This design was run with modified .lib files in place of the original ASAP7 PDK's. Gate delays, capacitances and power were changed (see the excerpt below), so these are not the results of the original ASAP7. The PDK's .lef, .gds and wire RC files are unchanged.

==> src/rtl/fp_pkg.sv <==
// ============================================================================
// Module : fp_pkg
// Brief  : Shared FP32 encodings, rounding modes and flag indices.
// Rev    : 1.0
// ============================================================================
`default_nettype none

package fp_pkg;

    typedef enum logic [2:0] {
        RM_RNE = 3'd0,
        RM_RTZ = 3'd1,
        RM_RDN = 3'd2,
        RM_RUP = 3'd3,
        RM_RMM = 3'd4
    } rm_e;

    localparam int BIAS    = 127;
    localparam int EXP_MAX = 255;

    // Internal exponent is two bits wider than the field so it can hold
    // both post-round overflow (up to 257) and negative underflow values.
    localparam int XEXP_W  = 10;

    localparam logic [31:0] FP32_QNAN   = 32'h7FC0_0000;
    localparam logic [31:0] FP32_INF    = 32'h7F80_0000;
    localparam logic [31:0] FP32_MAXFIN = 32'h7F7F_FFFF;

    localparam int FLAG_NX = 0;
    localparam int FLAG_UF = 1;
    localparam int FLAG_OF = 2;

endpackage

`default_nettype wire

==> src/rtl/fp_round_pack.sv <==
// ============================================================================
// Module : fp_round_pack
// Brief  : Rounds a normalised significand and packs a binary32 result/flags.
// Rev    : 1.0
// ============================================================================
`default_nettype none

module fp_round_pack
    import fp_pkg::*;
(
    input  logic [31:0]        mant_i,
    input  logic [XEXP_W-1:0]  exp_i,
    input  logic               zero_i,
    input  logic               sign_i,
    input  logic               eff_sub_i,
    input  logic [2:0]         rm_i,
    output logic [31:0]        result_o,
    output logic [2:0]         flags_o
);

    logic              w_g;
    logic              w_s;
    logic              w_l;
    logic              w_up;
    logic              w_inf;
    logic              w_of;
    logic              w_uf;
    logic [24:0]       w_sig;
    logic [XEXP_W-1:0] w_exp;

    always_comb begin
        w_g = mant_i[7];
        w_s = |mant_i[6:0];
        w_l = mant_i[8];

        case (rm_i)
            RM_RNE:  w_up = w_g & (w_s | w_l);
            RM_RDN:  w_up = sign_i & (w_g | w_s);
            RM_RUP:  w_up = !sign_i & (w_g | w_s);
            RM_RMM:  w_up = w_g;
            default: w_up = 1'b0;
        endcase

        // With the hidden bit at mant_i[31], sig[24:23] is 1 normally and 2
        // after a rounding carry, so it doubles as the exponent adjustment.
        w_sig = {1'b0, mant_i[31:8]} + {24'd0, w_up};
        w_exp = exp_i - XEXP_W'(1) + {{(XEXP_W-2){1'b0}}, w_sig[24:23]};

        w_of  = !w_exp[XEXP_W-1] && (w_exp >= XEXP_W'(EXP_MAX));
        w_uf  = w_exp[XEXP_W-1] || (w_exp == '0);
        w_inf = (rm_i == RM_RNE) || (rm_i == RM_RMM) ||
                ((rm_i == RM_RUP) && !sign_i) ||
                ((rm_i == RM_RDN) && sign_i);

        result_o         = {sign_i, w_exp[7:0], w_sig[22:0]};
        flags_o          = '0;
        flags_o[FLAG_NX] = w_g | w_s;

        if (zero_i) begin
            result_o = {(eff_sub_i ? (rm_i == RM_RDN) : sign_i), 31'd0};
            flags_o  = '0;
        end else if (w_of) begin
            result_o         = w_inf ? {sign_i, FP32_INF[30:0]}
                                     : {sign_i, FP32_MAXFIN[30:0]};
            flags_o          = '0;
            flags_o[FLAG_OF] = 1'b1;
            flags_o[FLAG_NX] = 1'b1;
        end else if (w_uf) begin
            result_o         = {sign_i, 31'd0};
            flags_o          = '0;
            flags_o[FLAG_UF] = 1'b1;
            flags_o[FLAG_NX] = 1'b1;
        end
    end

endmodule

`default_nettype wire

==> src/rtl/fp_norm_round.sv <==
// ============================================================================
// Module : fp_norm_round
// Brief  : Two-stage FP32 normalise (LZA shift + correction) and round/pack.
// Rev    : 1.0
// ============================================================================
`default_nettype none

module fp_norm_round
    import fp_pkg::*;
#(
    parameter int MANT_W = 32,
    parameter int EXP_W  = 8,
    parameter int FRAC_W = 23
) (
    input  logic                    clk,
    input  logic                    rst,
    input  logic                    in_valid,
    output logic                    in_ready,
    input  logic                    in_sign,
    input  logic                    in_eff_sub,
    input  logic [EXP_W-1:0]        in_exp,
    input  logic [MANT_W-1:0]       in_mant,
    input  logic [4:0]              in_lz,
    input  logic [2:0]              in_rm,
    output logic                    out_valid,
    input  logic                    out_ready,
    output logic [EXP_W+FRAC_W:0]   out_result,
    output logic [2:0]              out_flags
);

    logic [MANT_W-1:0]    w_m0;
    logic [MANT_W-1:0]    w_m;
    logic                 w_fix;
    logic [5:0]           w_shift;
    logic [XEXP_W-1:0]    w_e;
    logic                 w_zero;
    logic                 w_s1_advance;
    logic                 w_s1_load;
    logic [31:0]          w_result;
    logic [2:0]           w_flags;

    logic                 s1_valid_q, s1_valid_d;
    logic [MANT_W-1:0]    s1_m_q;
    logic [XEXP_W-1:0]    s1_e_q;
    logic                 s1_zero_q;
    logic                 s1_sign_q;
    logic                 s1_eff_sub_q;
    logic [2:0]           s1_rm_q;

    logic                 s2_valid_q, s2_valid_d;
    logic [31:0]          s2_result_q;
    logic [2:0]           s2_flags_q;

    assign w_s1_advance = !s2_valid_q || out_ready;
    assign in_ready     = !s1_valid_q || w_s1_advance;
    assign w_s1_load    = in_valid && in_ready;
    assign s1_valid_d   = in_ready ? in_valid : s1_valid_q;
    assign s2_valid_d   = w_s1_advance ? s1_valid_q : s2_valid_q;

    // The predictor may undercount by one; a clear MSB after the shift
    // means one more position is needed.
    always_comb begin
        w_m0    = in_mant << in_lz;
        w_fix   = !w_m0[MANT_W-1] && (w_m0 != '0);
        w_m     = w_fix ? (w_m0 << 1) : w_m0;
        w_shift = {1'b0, in_lz} + {5'd0, w_fix};
        w_e     = {{(XEXP_W-EXP_W){1'b0}}, in_exp} + XEXP_W'(1)
                  - {{(XEXP_W-6){1'b0}}, w_shift};
        w_zero  = (in_mant == '0);
    end

    fp_round_pack u_round_pack (
        .mant_i    (s1_m_q),
        .exp_i     (s1_e_q),
        .zero_i    (s1_zero_q),
        .sign_i    (s1_sign_q),
        .eff_sub_i (s1_eff_sub_q),
        .rm_i      (s1_rm_q),
        .result_o  (w_result),
        .flags_o   (w_flags)
    );

    always_ff @(posedge clk) begin
        if (rst) begin
            s1_valid_q   <= 1'b0;
            s1_m_q       <= '0;
            s1_e_q       <= '0;
            s1_zero_q    <= 1'b0;
            s1_sign_q    <= 1'b0;
            s1_eff_sub_q <= 1'b0;
            s1_rm_q      <= '0;
            s2_valid_q   <= 1'b0;
            s2_result_q  <= '0;
            s2_flags_q   <= '0;
        end else begin
            s1_valid_q <= s1_valid_d;
            s2_valid_q <= s2_valid_d;
            if (w_s1_load) begin
                s1_m_q       <= w_m;
                s1_e_q       <= w_e;
                s1_zero_q    <= w_zero;
                s1_sign_q    <= in_sign;
                s1_eff_sub_q <= in_eff_sub;
                s1_rm_q      <= in_rm;
            end
            if (w_s1_advance && s1_valid_q) begin
                s2_result_q <= w_result;
                s2_flags_q  <= w_flags;
            end
        end
    end

    assign out_valid  = s2_valid_q;
    assign out_result = s2_result_q;
    assign out_flags  = s2_flags_q;

endmodule

`default_nettype wire

==> config.mk <==
export PLATFORM = asap7
export DESIGN_NAME = fp_norm_round
export DESIGN_NICKNAME = d
export VERILOG_FILES = /design/src/rtl/fp_pkg.sv /design/src/rtl/fp_round_pack.sv /design/src/rtl/fp_norm_round.sv
export SDC_FILE = /design/constraint.sdc
export NUM_CORES = 1
export LEC_CHECK = 0
export BC_NLDM_LIB_FILES = /design/modified/asap7sc7p5t_AO_RVT_FF_nldm_211120.lib /design/modified/asap7sc7p5t_INVBUF_RVT_FF_nldm_220122.lib /design/modified/asap7sc7p5t_OA_RVT_FF_nldm_211120.lib /design/modified/asap7sc7p5t_SIMPLE_RVT_FF_nldm_211120.lib /design/modified/asap7sc7p5t_SEQ_RVT_FF_nldm_220123.lib
export BUFFER_PORTS_ARGS = -buffer_cell BUFx2_ASAP7_75t_R
export CAP_MARGIN = 20
export CORE_MARGIN = 1
export CORE_UTILIZATION = 55
export CORNER = BC
export CTS_CLUSTER_DIAMETER = 10
export DETAILED_ROUTE_END_ITERATION = 10
export PLACE_DENSITY = 0.88
export RECOVER_POWER = 100
export REMOVE_ABC_BUFFERS = 1
export SLEW_MARGIN = 20
export SYNTH_ARGS = -nofsm -noshare
export SYNTH_HDL_FRONTEND = slang
export SYNTH_HIERARCHICAL = 1
export SYNTH_MINIMUM_KEEP_SIZE = 0
export SYNTH_SLANG_ARGS = --single-unit
==> constraint.sdc <==
# times in ps, capacitances in fF
create_clock -name clk -period 1095 [get_ports clk]
set_input_delay 219 -clock clk [delete_from_list [all_inputs] [get_ports clk]]
set_output_delay 219 -clock clk [all_outputs]
set_load 10 [all_outputs]
==> asap7_excerpts/config.mk <==
# Some lines of asap7/config.mk
# A value set with ?= is a default, which the design's own settings replace.
export DONT_USE_CELLS          = *x1p*_ASAP7* *xp*_ASAP7*
export DONT_USE_CELLS          += SDF* ICG*
export IO_PLACER_H             ?= M4
export IO_PLACER_V             ?= M5
export PLACE_DENSITY ?= 0.60
export MIN_ROUTING_LAYER       ?= M2
export MIN_CLK_ROUTING_LAYER   ?= M4
export MAX_ROUTING_LAYER       ?= M7
==> asap7_excerpts/tech.lef <==
# Some lines of asap7/lef/asap7_tech_1x_201209.lef
LAYER M1
  TYPE ROUTING ;
  DIRECTION VERTICAL ;
  PITCH 0.036 ;
  WIDTH 0.018 ;
END M1
LAYER M2
  TYPE ROUTING ;
  DIRECTION HORIZONTAL ;
  WIDTH 0.018 ;
  PITCH 0.045 0.036 ;
END M2
LAYER M3
  TYPE ROUTING ;
  DIRECTION VERTICAL ;
  PITCH 0.036 ;
  WIDTH 0.018 ;
END M3
LAYER M4
  TYPE ROUTING ;
  DIRECTION HORIZONTAL ;
  PITCH 0.048 ;
  WIDTH 0.024 ;
END M4
LAYER M5
  TYPE ROUTING ;
  DIRECTION VERTICAL ;
  PITCH 0.048 ;
  WIDTH 0.024 ;
END M5
LAYER M6
  TYPE ROUTING ;
  DIRECTION HORIZONTAL ;
  PITCH 0.064 ;
  WIDTH 0.032 ;
END M6
LAYER M7
  TYPE ROUTING ;
  DIRECTION VERTICAL ;
  PITCH 0.064 ;
  WIDTH 0.032 ;
  TYPE ROUTING ;
  DIRECTION VERTICAL ;
END M7
# Some lines of asap7/lef/asap7sc7p5t_28_R_1x_220121a.lef
SITE asap7sc7p5t
  CLASS CORE ;
  SIZE 0.054 BY 0.270 ;
END asap7sc7p5t
==> asap7_excerpts/setRC.tcl <==
# Some lines of asap7/setRC.tcl
# Resistance in kohm and capacitance in fF, per um of wire. Final timing uses extracted values instead.
set_layer_rc -layer M2 -resistance 4.62311E-02 -capacitance 1.84542E-01
set_layer_rc -layer M3 -resistance 3.63251E-02 -capacitance 1.53955E-01
set_layer_rc -layer M4 -resistance 2.03083E-02 -capacitance 1.89434E-01
set_layer_rc -layer M5 -resistance 1.93005E-02 -capacitance 1.71593E-01
set_layer_rc -layer M6 -resistance 1.18619E-02 -capacitance 1.76146E-01
set_layer_rc -layer M7 -resistance 1.25311E-02 -capacitance 1.47030E-01
set_wire_rc -signal -resistance 3.23151E-02 -capacitance 1.73323E-01
set_wire_rc -clock -resistance 5.13971E-02 -capacitance 1.44549E-01
==> asap7_excerpts/modified/cells.lib <==
/* modified .lib (not the original values) */
/* Excerpt of the modified library that the flow read. Cells: for some kinds of gate, the type with
   the most total area after synthesis. Some cells of the worst setup path after layout are
   included. Delay tables are given for some arcs of that path, cut to the rows and columns near its
   slews and loads. Of an arc's conditions, only those that set its delay on the path are kept. The
   other tables are samples, cut to their first index points. All files have the units and
   conditions of the first. Other cells, attributes and tables are omitted. */
/* /design/modified/asap7sc7p5t_AO_RVT_FF_nldm_211120.lib (modified) */
library (asap7sc7p5t_AO_RVT_FF_nldm_211120) {
  delay_model : table_lookup;
  capacitive_load_unit (1,ff);
  leakage_power_unit : "1pW";
  time_unit : "1ps";
  voltage_unit : "1V";
  nom_voltage : 0.77;
  lu_table_template (delay_template_7x7_x1) {
    variable_1 : input_net_transition;
    variable_2 : total_output_net_capacitance;
  }
  cell (AO21x1_ASAP7_75t_R) {
    area : 0.08748;
    leakage_power () {
      value : 57.4106;
    }
    pin (Y) {
      direction : output;
      function : "(A1 * A2) + (B)";
      timing () {
        related_pin : "B";
        timing_sense : positive_unate;
        timing_type : combinational;
        when : "(!A1 * A2)";
        cell_rise (delay_template_7x7_x1) {
          index_1 ("80, 160");
          index_2 ("0.72, 1.44, 2.88");
          values ( \
            "25.0029, 27.7686, 32.7031", \
            "30.1013, 33.1169, 38.1774" \
          );
        }
      }
    }
    pin (A1) {
      direction : input;
      capacitance : 0.632408;
    }
    pin (A2) {
      direction : input;
      capacitance : 0.646856;
    }
    pin (B) {
      direction : input;
      capacitance : 0.647152;
    }
  }
}
/* /design/modified/asap7sc7p5t_INVBUF_RVT_FF_nldm_220122.lib (modified) */
library (asap7sc7p5t_INVBUF_RVT_FF_nldm_211120) {
  lu_table_template (delay_template_7x7_x1) {
    variable_1 : input_net_transition;
    variable_2 : total_output_net_capacitance;
  }
  cell (BUFx2_ASAP7_75t_R) {
    area : 0.0729;
    leakage_power () {
      value : 102.635;
    }
    pin (Y) {
      direction : output;
      function : "A";
      timing () {
        related_pin : "A";
        timing_sense : positive_unate;
        timing_type : combinational;
        cell_rise (delay_template_7x7_x1) {
          index_1 ("5, 10, 20");
          index_2 ("23.04, 46.08");
          values ( \
            "51.1368, 87.9117", \
            "52.9917, 89.762", \
            "56.28, 93.0457" \
          );
        }
      }
    }
    pin (A) {
      direction : input;
      capacitance : 0.773236;
    }
  }
  cell (INVx1_ASAP7_75t_R) {
    area : 0.04374;
    leakage_power () {
      value : 35.2255;
    }
    pin (Y) {
      direction : output;
      function : "!A";
      timing () {
        related_pin : "A";
        timing_sense : negative_unate;
        timing_type : combinational;
        cell_fall (delay_template_7x7_x1) {
          index_1 ("40, 80, 160");
          index_2 ("5.76, 11.52, 23.04, 46.08");
          values ( \
            "39.7849, 59.7241, 98.5088, 175.968", \
            "52.0153, 77.4311, 116.97, 195.154", \
            "66.9318, 101.38, 152.79, 232.598" \
          );
        }
      }
    }
    pin (A) {
      direction : input;
      capacitance : 0.923017;
    }
  }
}
/* /design/modified/asap7sc7p5t_OA_RVT_FF_nldm_211120.lib (modified) */
library (asap7sc7p5t_OA_RVT_FF_nldm_211120) {
  lu_table_template (delay_template_7x7_x1) {
    variable_1 : input_net_transition;
    variable_2 : total_output_net_capacitance;
  }
  power_lut_template (power_template_7x7_x1) {
    variable_1 : input_transition_time;
    variable_2 : total_output_net_capacitance;
  }
  cell (OA211x2_ASAP7_75t_R) {
    area : 0.11664;
    leakage_power () {
      value : 106.574;
    }
    pin (Y) {
      direction : output;
      function : "(A1 * B * C) + (A2 * B * C)";
      internal_power () {
        related_pin : "C";
        when : "(!A1 * A2 * B)";
        rise_power (power_template_7x7_x1) {
          index_1 ("5, 10, 20");
          index_2 ("1.44, 2.88, 5.76");
          values ( \
            "0.263639, 0.270531, 0.281139", \
            "0.261195, 0.267853, 0.278553", \
            "0.25816, 0.263785, 0.267066" \
          );
        }
      }
    }
    pin (A1) {
      direction : input;
      capacitance : 0.703516;
    }
    pin (A2) {
      direction : input;
      capacitance : 0.741545;
    }
    pin (B) {
      direction : input;
      capacitance : 0.568122;
    }
    pin (C) {
      direction : input;
      capacitance : 0.581439;
    }
  }
  cell (OA221x2_ASAP7_75t_R) {
    area : 0.23328;
    pin (Y) {
      direction : output;
      function : "(A1 * B1 * C) + (A1 * B2 * C) + (A2 * B1 * C) + (A2 * B2 * C)";
      timing () {
        related_pin : "C";
        timing_sense : positive_unate;
        timing_type : combinational;
        when : "(A1 * !A2 * B1 * !B2)";
        cell_rise (delay_template_7x7_x1) {
          index_1 ("10, 20, 40");
          index_2 ("1.44, 2.88, 5.76");
          values ( \
            "16.0819, 18.4617, 22.669", \
            "18.4867, 20.9439, 25.1615", \
            "21.5867, 24.1619, 28.4936" \
          );
        }
      }
    }
    pin (A1) {
      direction : input;
      capacitance : 1.25033;
    }
    pin (A2) {
      direction : input;
      capacitance : 1.33251;
    }
    pin (B1) {
      direction : input;
      capacitance : 1.22554;
    }
    pin (B2) {
      direction : input;
      capacitance : 1.31167;
    }
    pin (C) {
      direction : input;
      capacitance : 1.28128;
    }
  }
}
/* /design/modified/asap7sc7p5t_SIMPLE_RVT_FF_nldm_211120.lib (modified) */
library (asap7sc7p5t_SIMPLE_RVT_FF_nldm_250407) {
  lu_table_template (delay_template_7x7) {
    variable_1 : input_net_transition;
    variable_2 : total_output_net_capacitance;
  }
  power_lut_template (power_template_7x7) {
    variable_1 : input_transition_time;
    variable_2 : total_output_net_capacitance;
  }
  cell (AND2x2_ASAP7_75t_R) {
    area : 0.08748;
    cell_leakage_power : 73.1116;
    leakage_power () {
      value : 73.1116;
    }
    pin (Y) {
      direction : output;
      function : "(A * B)";
    }
    pin (A) {
      direction : input;
      capacitance : 0.797393;
    }
    pin (B) {
      direction : input;
      capacitance : 0.813586;
    }
  }
  cell (AND4x1_ASAP7_75t_R) {
    area : 0.10206;
    pin (Y) {
      direction : output;
      function : "(A * B * C * D)";
      timing () {
        related_pin : "C";
        timing_sense : positive_unate;
        timing_type : combinational;
        cell_rise (delay_template_7x7) {
          index_1 ("10, 20");
          index_2 ("0.72, 1.44, 2.88");
          values ( \
            "34.9479, 39.5401, 47.2254", \
            "37.2321, 41.8125, 49.4921" \
          );
        }
      }
    }
    pin (A) {
      direction : input;
      capacitance : 0.927202;
    }
    pin (B) {
      direction : input;
      capacitance : 0.865541;
    }
    pin (C) {
      direction : input;
      capacitance : 0.863077;
    }
    pin (D) {
      direction : input;
      capacitance : 0.888379;
    }
  }
  cell (FAx1_ASAP7_75t_R) {
    area : 0.20412;
    cell_leakage_power : 151.247;
    leakage_power () {
      value : 151.247;
    }
    pin (CON) {
      direction : output;
      function : "(!A * !B) + (!A * !CI) + (!B * !CI)";
      timing () {
        related_pin : "A";
        timing_sense : negative_unate;
        timing_type : combinational;
        cell_rise (delay_template_7x7) {
          index_1 ("5, 10, 20");
          index_2 ("0.72, 1.44");
          values ( \
            "12.782, 16.2217", \
            "14.0144, 17.4656", \
            "16.2688, 19.7199" \
          );
        }
      }
    }
    pin (SN) {
      direction : output;
      function : "(A * B * !CI) + (A * !B * CI) + (!A * B * CI) + (!A * !B * !CI)";
    }
    pin (A) {
      direction : input;
      capacitance : 2.06371;
    }
    pin (B) {
      direction : input;
      capacitance : 2.2644;
    }
    pin (CI) {
      direction : input;
      capacitance : 1.6678;
    }
  }
  cell (NAND2x1_ASAP7_75t_R) {
    area : 0.08748;
    cell_leakage_power : 60.6089;
    leakage_power () {
      value : 60.6089;
    }
    pin (Y) {
      direction : output;
      function : "(!A) + (!B)";
      timing () {
        related_pin : "B";
        timing_sense : negative_unate;
        timing_type : combinational;
        cell_rise (delay_template_7x7) {
          index_1 ("40, 80, 160");
          index_2 ("5.76, 11.52, 23.04");
          values ( \
            "44.0034, 65.209, 107.104", \
            "58.9448, 84.2749, 126.595", \
            "80.0762, 113.544, 164.856" \
          );
        }
      }
      internal_power () {
        related_pin : "B";
        rise_power (power_template_7x7) {
          index_1 ("5, 10");
          index_2 ("0.72, 1.44, 2.88");
          values ( \
            "0.204604, 0.223698, 0.241169", \
            "0.186611, 0.203177, 0.222446" \
          );
        }
      }
    }
    pin (A) {
      direction : input;
      capacitance : 1.14372;
    }
    pin (B) {
      direction : input;
      capacitance : 1.14538;
    }
  }
  cell (NOR2x1_ASAP7_75t_R) {
    area : 0.08748;
    cell_leakage_power : 52.7538;
    leakage_power () {
      value : 52.7538;
    }
    pin (Y) {
      direction : output;
      function : "(!A * !B)";
      timing () {
        related_pin : "A";
        timing_sense : negative_unate;
        timing_type : combinational;
        cell_rise (delay_template_7x7) {
          index_1 ("5, 10");
          index_2 ("0.72, 1.44");
          values ( \
            "12.0128, 15.3573", \
            "14.1705, 17.6218" \
          );
        }
      }
    }
    pin (A) {
      direction : input;
      capacitance : 1.41627;
    }
    pin (B) {
      direction : input;
      capacitance : 1.43545;
    }
  }
  cell (OR3x1_ASAP7_75t_R) {
    area : 0.08748;
    cell_leakage_power : 89.5522;
    leakage_power () {
      value : 89.5522;
    }
    pin (Y) {
      direction : output;
      function : "(A) + (B) + (C)";
      timing () {
        related_pin : "C";
        timing_sense : positive_unate;
        timing_type : combinational;
        cell_fall (delay_template_7x7) {
          index_1 ("160, 320");
          index_2 ("0.72, 1.44");
          values ( \
            "55.8193, 60.4455", \
            "73.7655, 78.9113" \
          );
        }
      }
    }
    pin (A) {
      direction : input;
      capacitance : 0.817119;
    }
    pin (B) {
      direction : input;
      capacitance : 0.766484;
    }
    pin (C) {
      direction : input;
      capacitance : 0.807835;
    }
  }
  cell (XOR2x2_ASAP7_75t_R) {
    area : 0.16038;
    cell_leakage_power : 123.022;
    leakage_power () {
      value : 123.022;
    }
    pin (Y) {
      direction : output;
      function : "(A * !B) + (!A * B)";
      timing () {
        related_pin : "A";
        timing_sense : non_unate;
        timing_type : combinational;
        cell_rise (delay_template_7x7) {
          index_1 ("5, 10");
          index_2 ("1.44, 2.88");
          values ( \
            "30.9816, 34.449", \
            "32.9496, 36.4225" \
          );
        }
      }
    }
    pin (A) {
      direction : input;
      capacitance : 1.00578;
    }
    pin (B) {
      direction : input;
      capacitance : 1.09256;
    }
  }
}
/* /design/modified/asap7sc7p5t_SEQ_RVT_FF_nldm_220123.lib (modified) */
library (asap7sc7p5t_SEQ_RVT_FF_nldm_220123) {
  lu_table_template (delay_template_7x7) {
    variable_1 : input_net_transition;
    variable_2 : total_output_net_capacitance;
  }
  power_lut_template (passive_power_template_7x1) {
    variable_1 : input_transition_time;
  }
  cell (DFFHQNx1_ASAP7_75t_R) {
    area : 0.2916;
    leakage_power () {
      value : 111.517;
    }
    pin (QN) {
      direction : output;
      function : "IQN";
      timing () {
        related_pin : "CLK";
        timing_sense : non_unate;
        timing_type : rising_edge;
        cell_rise (delay_template_7x7) {
          index_1 ("5, 10, 20");
          index_2 ("0.72, 1.44");
          values ( \
            "49.9573, 54.8876", \
            "52.2851, 57.1566", \
            "56.0797, 61.013" \
          );
        }
      }
    }
    pin (CLK) {
      direction : input;
      capacitance : 0.563771;
      internal_power () {
        when : "(!D * !QN)";
        fall_power (passive_power_template_7x1) {
          index_1 ("5, 10");
          values ( \
            "0.518256, 0.514073" \
          );
        }
      }
    }
    pin (D) {
      direction : input;
      capacitance : 0.671058;
    }
    ff (IQN,IQNN) {
      clocked_on : "CLK";
      next_state : "!D";
    }
  }
}
The following results are with the modified .lib, not the original.
Cells and area after synthesis, for the excerpt's cell types
{"lib_cell": "DFFHQNx1", "count": 85, "total_area_um2": 24.786}
{"lib_cell": "OA211x2", "count": 119, "total_area_um2": 13.880}
{"lib_cell": "NAND2x1", "count": 93, "total_area_um2": 8.136}
{"lib_cell": "INVx1", "count": 141, "total_area_um2": 6.167}
{"lib_cell": "AO21x1", "count": 70, "total_area_um2": 6.124}
{"lib_cell": "OR3x1", "count": 63, "total_area_um2": 5.511}
{"lib_cell": "XOR2x2", "count": 26, "total_area_um2": 4.170}
{"lib_cell": "BUFx2", "count": 57, "total_area_um2": 4.155}
{"lib_cell": "AND2x2", "count": 39, "total_area_um2": 3.412}
{"lib_cell": "NOR2x1", "count": 18, "total_area_um2": 1.575}
{"lib_cell": "AND4x1", "count": 14, "total_area_um2": 1.429}
{"lib_cell": "OA221x2", "count": 4, "total_area_um2": 0.933}
{"lib_cell": "FAx1", "count": 3, "total_area_um2": 0.612}
{"lib_cell": "types not in the excerpt (41)", "count": 348, "total_area_um2": 43.653}
{"lib_cell": "total", "count": 1080, "total_area_um2": 124.542}

Cell delays on the worst setup path of the routed design
Loads are pin plus wire capacitance. Wire resistance can move a delay away from a plain table lookup.
{"block": "layout_launch", "path_kind": "in2reg", "input_arrival_ps": 219.0}
{"lib_cell": "BUFx2", "pins": "A -> Y", "edge_in_out": "rise -> rise", "wire_delay_in_ps": 0.1, "input_transition_ps": 0.2, "output_load_fF": 36.19, "cell_delay_ps": 65.0, "t_out_ps": 284.1}
{"lib_cell": "INVx1", "pins": "A -> Y", "edge_in_out": "rise -> fall", "wire_delay_in_ps": 9.3, "input_transition_ps": 147.5, "output_load_fF": 13.00, "cell_delay_ps": 102.5, "t_out_ps": 395.9}
{"lib_cell": "NAND2x1", "pins": "B -> Y", "edge_in_out": "fall -> rise", "wire_delay_in_ps": 3.4, "input_transition_ps": 143.0, "output_load_fF": 8.34, "cell_delay_ps": 89.4, "t_out_ps": 488.6}
{"lib_cell": "AO21x1", "pins": "B -> Y", "edge_in_out": "rise -> rise", "wire_delay_in_ps": 0.8, "input_transition_ps": 115.2, "output_load_fF": 1.62, "cell_delay_ps": 30.7, "t_out_ps": 520.0}
{"lib_cell": "OA221x2", "pins": "C -> Y", "edge_in_out": "rise -> rise", "wire_delay_in_ps": 0.3, "input_transition_ps": 17.2, "output_load_fF": 2.65, "cell_delay_ps": 19.7, "t_out_ps": 540.0}
{"lib_cell": "AND4x1", "pins": "C -> Y", "edge_in_out": "rise -> rise", "wire_delay_in_ps": 0.3, "input_transition_ps": 13.1, "output_load_fF": 1.21, "cell_delay_ps": 38.7, "t_out_ps": 579.0}
{"lib_cell": "AND4x1", "pins": "A -> Y", "edge_in_out": "rise -> rise", "wire_delay_in_ps": 0.1, "input_transition_ps": 21.4, "output_load_fF": 1.56, "cell_delay_ps": 41.8, "t_out_ps": 620.9}
{"lib_cell": "AO31x2", "pins": "A3 -> Y", "edge_in_out": "rise -> rise", "wire_delay_in_ps": 0.3, "input_transition_ps": 25.4, "output_load_fF": 1.89, "cell_delay_ps": 23.5, "t_out_ps": 644.6}
{"lib_cell": "BUFx2", "pins": "A -> Y", "edge_in_out": "rise -> rise", "wire_delay_in_ps": 0.1, "input_transition_ps": 15.1, "output_load_fF": 32.85, "cell_delay_ps": 68.2, "t_out_ps": 713.0}
{"lib_cell": "INVx1", "pins": "A -> Y", "edge_in_out": "rise -> fall", "wire_delay_in_ps": 3.2, "input_transition_ps": 129.6, "output_load_fF": 23.83, "cell_delay_ps": 140.2, "t_out_ps": 856.4}
{"lib_cell": "OR3x1", "pins": "C -> Y", "edge_in_out": "fall -> fall", "wire_delay_in_ps": 2.2, "input_transition_ps": 206.7, "output_load_fF": 1.09, "cell_delay_ps": 63.5, "t_out_ps": 922.1}
{"lib_cell": "AND3x1", "pins": "C -> Y", "edge_in_out": "fall -> fall", "wire_delay_in_ps": 0.1, "input_transition_ps": 20.8, "output_load_fF": 1.57, "cell_delay_ps": 29.3, "t_out_ps": 951.5}
{"lib_cell": "AOI211x1", "pins": "B -> Y", "edge_in_out": "fall -> rise", "wire_delay_in_ps": 0.3, "input_transition_ps": 20.8, "output_load_fF": 0.75, "cell_delay_ps": 15.5, "t_out_ps": 967.2}
{"block": "layout_path_end", "arrival_ps": 967.2, "t_required_ps": 1136.1, "setup_slack_ps": 168.9}

The following results are with the modified .lib, not the original.
==> impl_metrics.ini <==
[final_layout]
nFillCells = 1122
design_area_um2 = 129
fin_nets = 1166
area_growth_pct = 3.84
antenna_cells = 0
multi_input_area_um2 = 86.4
drive_gt1_share_pct = 41.6
regArea_um2 = 24.8

[timing]
timing.slew.headroom_pct = -33.4
final_max_slew_viol_count = 99
fin_skew_ps = 4.66
rsz0062_at_grt = no
period_share_pct = 84.6
finalSetupTns_ps = 0
setup-violations-final = 0
fmax_ghz = 1.08
period_minus_slack_ps = 926
hold_viol_final = 0
worstMarginPinSlew_ps = 427

[cts]
clockRootBuffer = BUFx4
cts_sinks = 85
clkSlewWorstSetupHoldPaths_ps = 22
cts_tree = built
htreeDepth = 3
cts_buffers = 9
clock_latency_ps = 62
hold_buffers = 0
clock_path_buffers = 2
postCtsSetupBuffers = 0
cts.repair.resized = 0

[drt]
wl_per_cell_um = 2.06
vias = 9915
drt-total-wl_um = 2530
wl_m4_um = 295
via_per_inst = 8.10
wl_m2_um = 919
route.m3.wl_um = 1250
ant_nets = 0
firstDrtPassIters = 4
drc = 0
drt_iter0_markers = 413

[logic_synthesis]
async_flop_share_pct = 0
ys_warn_count = 33
ys.flop_type = DFFHQNx1
yosysSeqAreaShare_pct = 19.9
ys_ff_latch = 85
syn-instance-count = 1080
syn-cell-area_um2 = 125
syn_avg_cell_area_um2 = 0.115
ys_types = 54

[min_path]
holdPathStages = 1
worstHoldPathType = register to register

[floorplan]
die_h_um = 17.0
fp-row-count = 55
initial_core_util_pct = 55.9
ios = 91
core_um2 = 223
dieArea_um2 = 291
die_w_um = 17.0

[global_route]
grt_pass1_vias = 8605
overflow = 0
grt_max_degree = 51
gr-usage-m3_pct = 20.8
track_usage_pct = 10.4
use_m4_pct = 1.99
grt_pass1_wl_um = 4050
busiest_layer = M2
use_m2_pct = 25.3

[placed_design]
placed_area_um2 = 128
port_buffers = 90
gp_congestion = 0.621
dp_hpwl_um = 1950

[run]
cap_viol_max_count = 1

[worst_setup_path]
critPathLaunchType = input port
worstRegToRegCells = 19
crit_required_ps = 1136
cp-end-kind = register
max_stage_delay_ps = 140
path_max_fanout = 36
cp.arrival_ps = 967
crit_slowest_cell = INVx1
path_cells = BUFx2 -> INVx1 -> NAND2x1 -> AO21x1 -> OA221x2 -> AND4x1 -> AND4x1 -> AO31x2 -> BUFx2 -> INVx1 -> OR3x1 -> AND3x1 -> AOI211x1
crit_type = input port to register

[pwr]
vdd.ir_drop.worst_v = 0.00120
p_per_area_nw_per_um2 = 3120
power_leakage_nw = 72.2

[outcome]
outcome = complete, but fails checks
failed_checks = max-capacitance violations, max-slew violations
==> final cells by class <==
class	count	share of cell area, %
Multi-Input combinational cell	772	66.8
Sequential cell	85	19.2
Timing Repair Buffer	96	5.47
Inverter	145	4.96
Tap cell	110	2.48
Clock buffer	12	0.879
Clock inverter	4	0.214
==> cell usage after synthesis (4+ instances only) <==
library cell / n / area, um2
AND5x1: 9 / 1.05
OA221x2: 4 / 0.933
NAND2x1: 93 / 8.14
AND3x1: 35 / 3.06
XNOR2x2: 24 / 3.85
AND4x1: 14 / 1.43
OR5x1: 6 / 0.700
OR4x1: 11 / 1.12
BUFx3: 13 / 1.14
BUFx2: 57 / 4.16
OA21x2: 49 / 5.00
AOI22x1: 6 / 0.875
AO22x1: 15 / 1.97
NAND3x1: 5 / 0.802
AO21x1: 70 / 6.12
OA22x2: 8 / 1.17
AO32x1: 10 / 1.17
AOI211x1: 30 / 5.25
DFFHQNx1: 85 / 24.8
INVx1: 141 / 6.17
AO21x2: 22 / 2.25
OAI21x1: 5 / 0.583
OA211x2: 119 / 13.9
AOI21x1: 14 / 1.63
BUFx6f: 6 / 0.875
XOR2x2: 26 / 4.17
AO31x2: 9 / 2.10
AO221x1: 9 / 1.31
OR3x1: 63 / 5.51
NOR2x1: 18 / 1.57
OR2x2: 32 / 2.80
AND2x2: 39 / 3.41
==> worst max-delay path: cells and delay by family <==
| kind | cells | cell delay (ps) |
|---|---|---|
| AO/OA/AOI/OAI | 4 | 89 |
| AND/OR/NAND/NOR | 5 | 263 |
| buffers and inverters | 4 | 376 |
==> cells by family (layout without fill, tap and decap cells) <==
group                    count (synthesis)  after routing  synth area share, %
flip-flops                              85             85                 19.9
adder cells (fa/ha/maj)                  5              5                0.702
AND/OR/NAND/NOR                        337            337                 25.6
buffers and inverters                  223            257                 10.4
XOR/XNOR                                51             51                 6.58
AO/OA/AOI/OAI                          379            379                 36.8
==> per-layer routing <==
metal	vias to the layer above	share of wire, %
M1	3919	-
M2	5247	36
M3	679	49
M4	70	12
M5	0	2.5
M6	0	0
M7	-	0
==> worst paths after layout <==
| path | startpoint | to | slack [ps] |
|---|---|---|---|
| setup / recovery | in_lz[4] | s1_m_q[12] | 169 |
| hold / removal | s1_m_q[10] | s1_m_q[10] | 61 |
| setup reg to reg | s1_m_q[26] | out_result[23] | 252 |
| hold reg to reg | s1_m_q[10] | s1_m_q[10] | 61 |
==> registers in the layout (all words and copies together), names as in the netlist <==
name          cells
s1_e_q           10
s1_valid_q        1
s1_m_q           32
s1_zero_q         1
s1_rm_q           3
s1_sign_q         1
out_flags         3
s1_eff_sub_q      1
out_valid         1
out_result       32
==> where the power goes <==
| part | switching (W) | internal [W] | total [W] |
|---|---|---|---|
| Clock | 0.0000438 | 0.0000213 | 0.0000650 |
| Combinational | 0.000140 | 0.0000981 | 0.000239 |
| Sequential | 0.00000749 | 0.0000928 | 0.000100 |
| Total | 0.000192 | 0.000212 | 0.000404 |
==> cell usage in the layout, fill, tap and decap left out, types with 14 or more instances in the layout <==
master,count
AO21x1,70
AO21x2,22
XNOR2x2,24
AOI21x1,14
AOI211x1,30
DFFHQNx1,85
OR3x1,63
INVx1,142
AND4x1,15
AO22x1,15
BUFx2,94
XOR2x2,26
OR2x2,32
AND3x1,36
NAND2x1,93
OA21x2,49
NOR2x1,19
OA211x2,119
AND2x2,39
==> metrics by stage <==
stage / worst slack, ps / power, W / util, % / std cells / hold WS, ps
floorplan: 206 / 0.000305 / - / 1002 / 57.8
global placement: 151 / 0.000340 / 57.6 / 1208 / 59.8
detailed placement: 144 / 0.000342 / 57.6 / 1208 / 60.1
CTS: 217 / 0.000405 / 58.2 / 1224 / 61.2
global route: 148 / 0.000417 / 58.0 / 1224 / 63.5
finish: 169 / 0.000404 / 58.0 / 1224 / 61.0
Power figures use the tool's default switching activity.
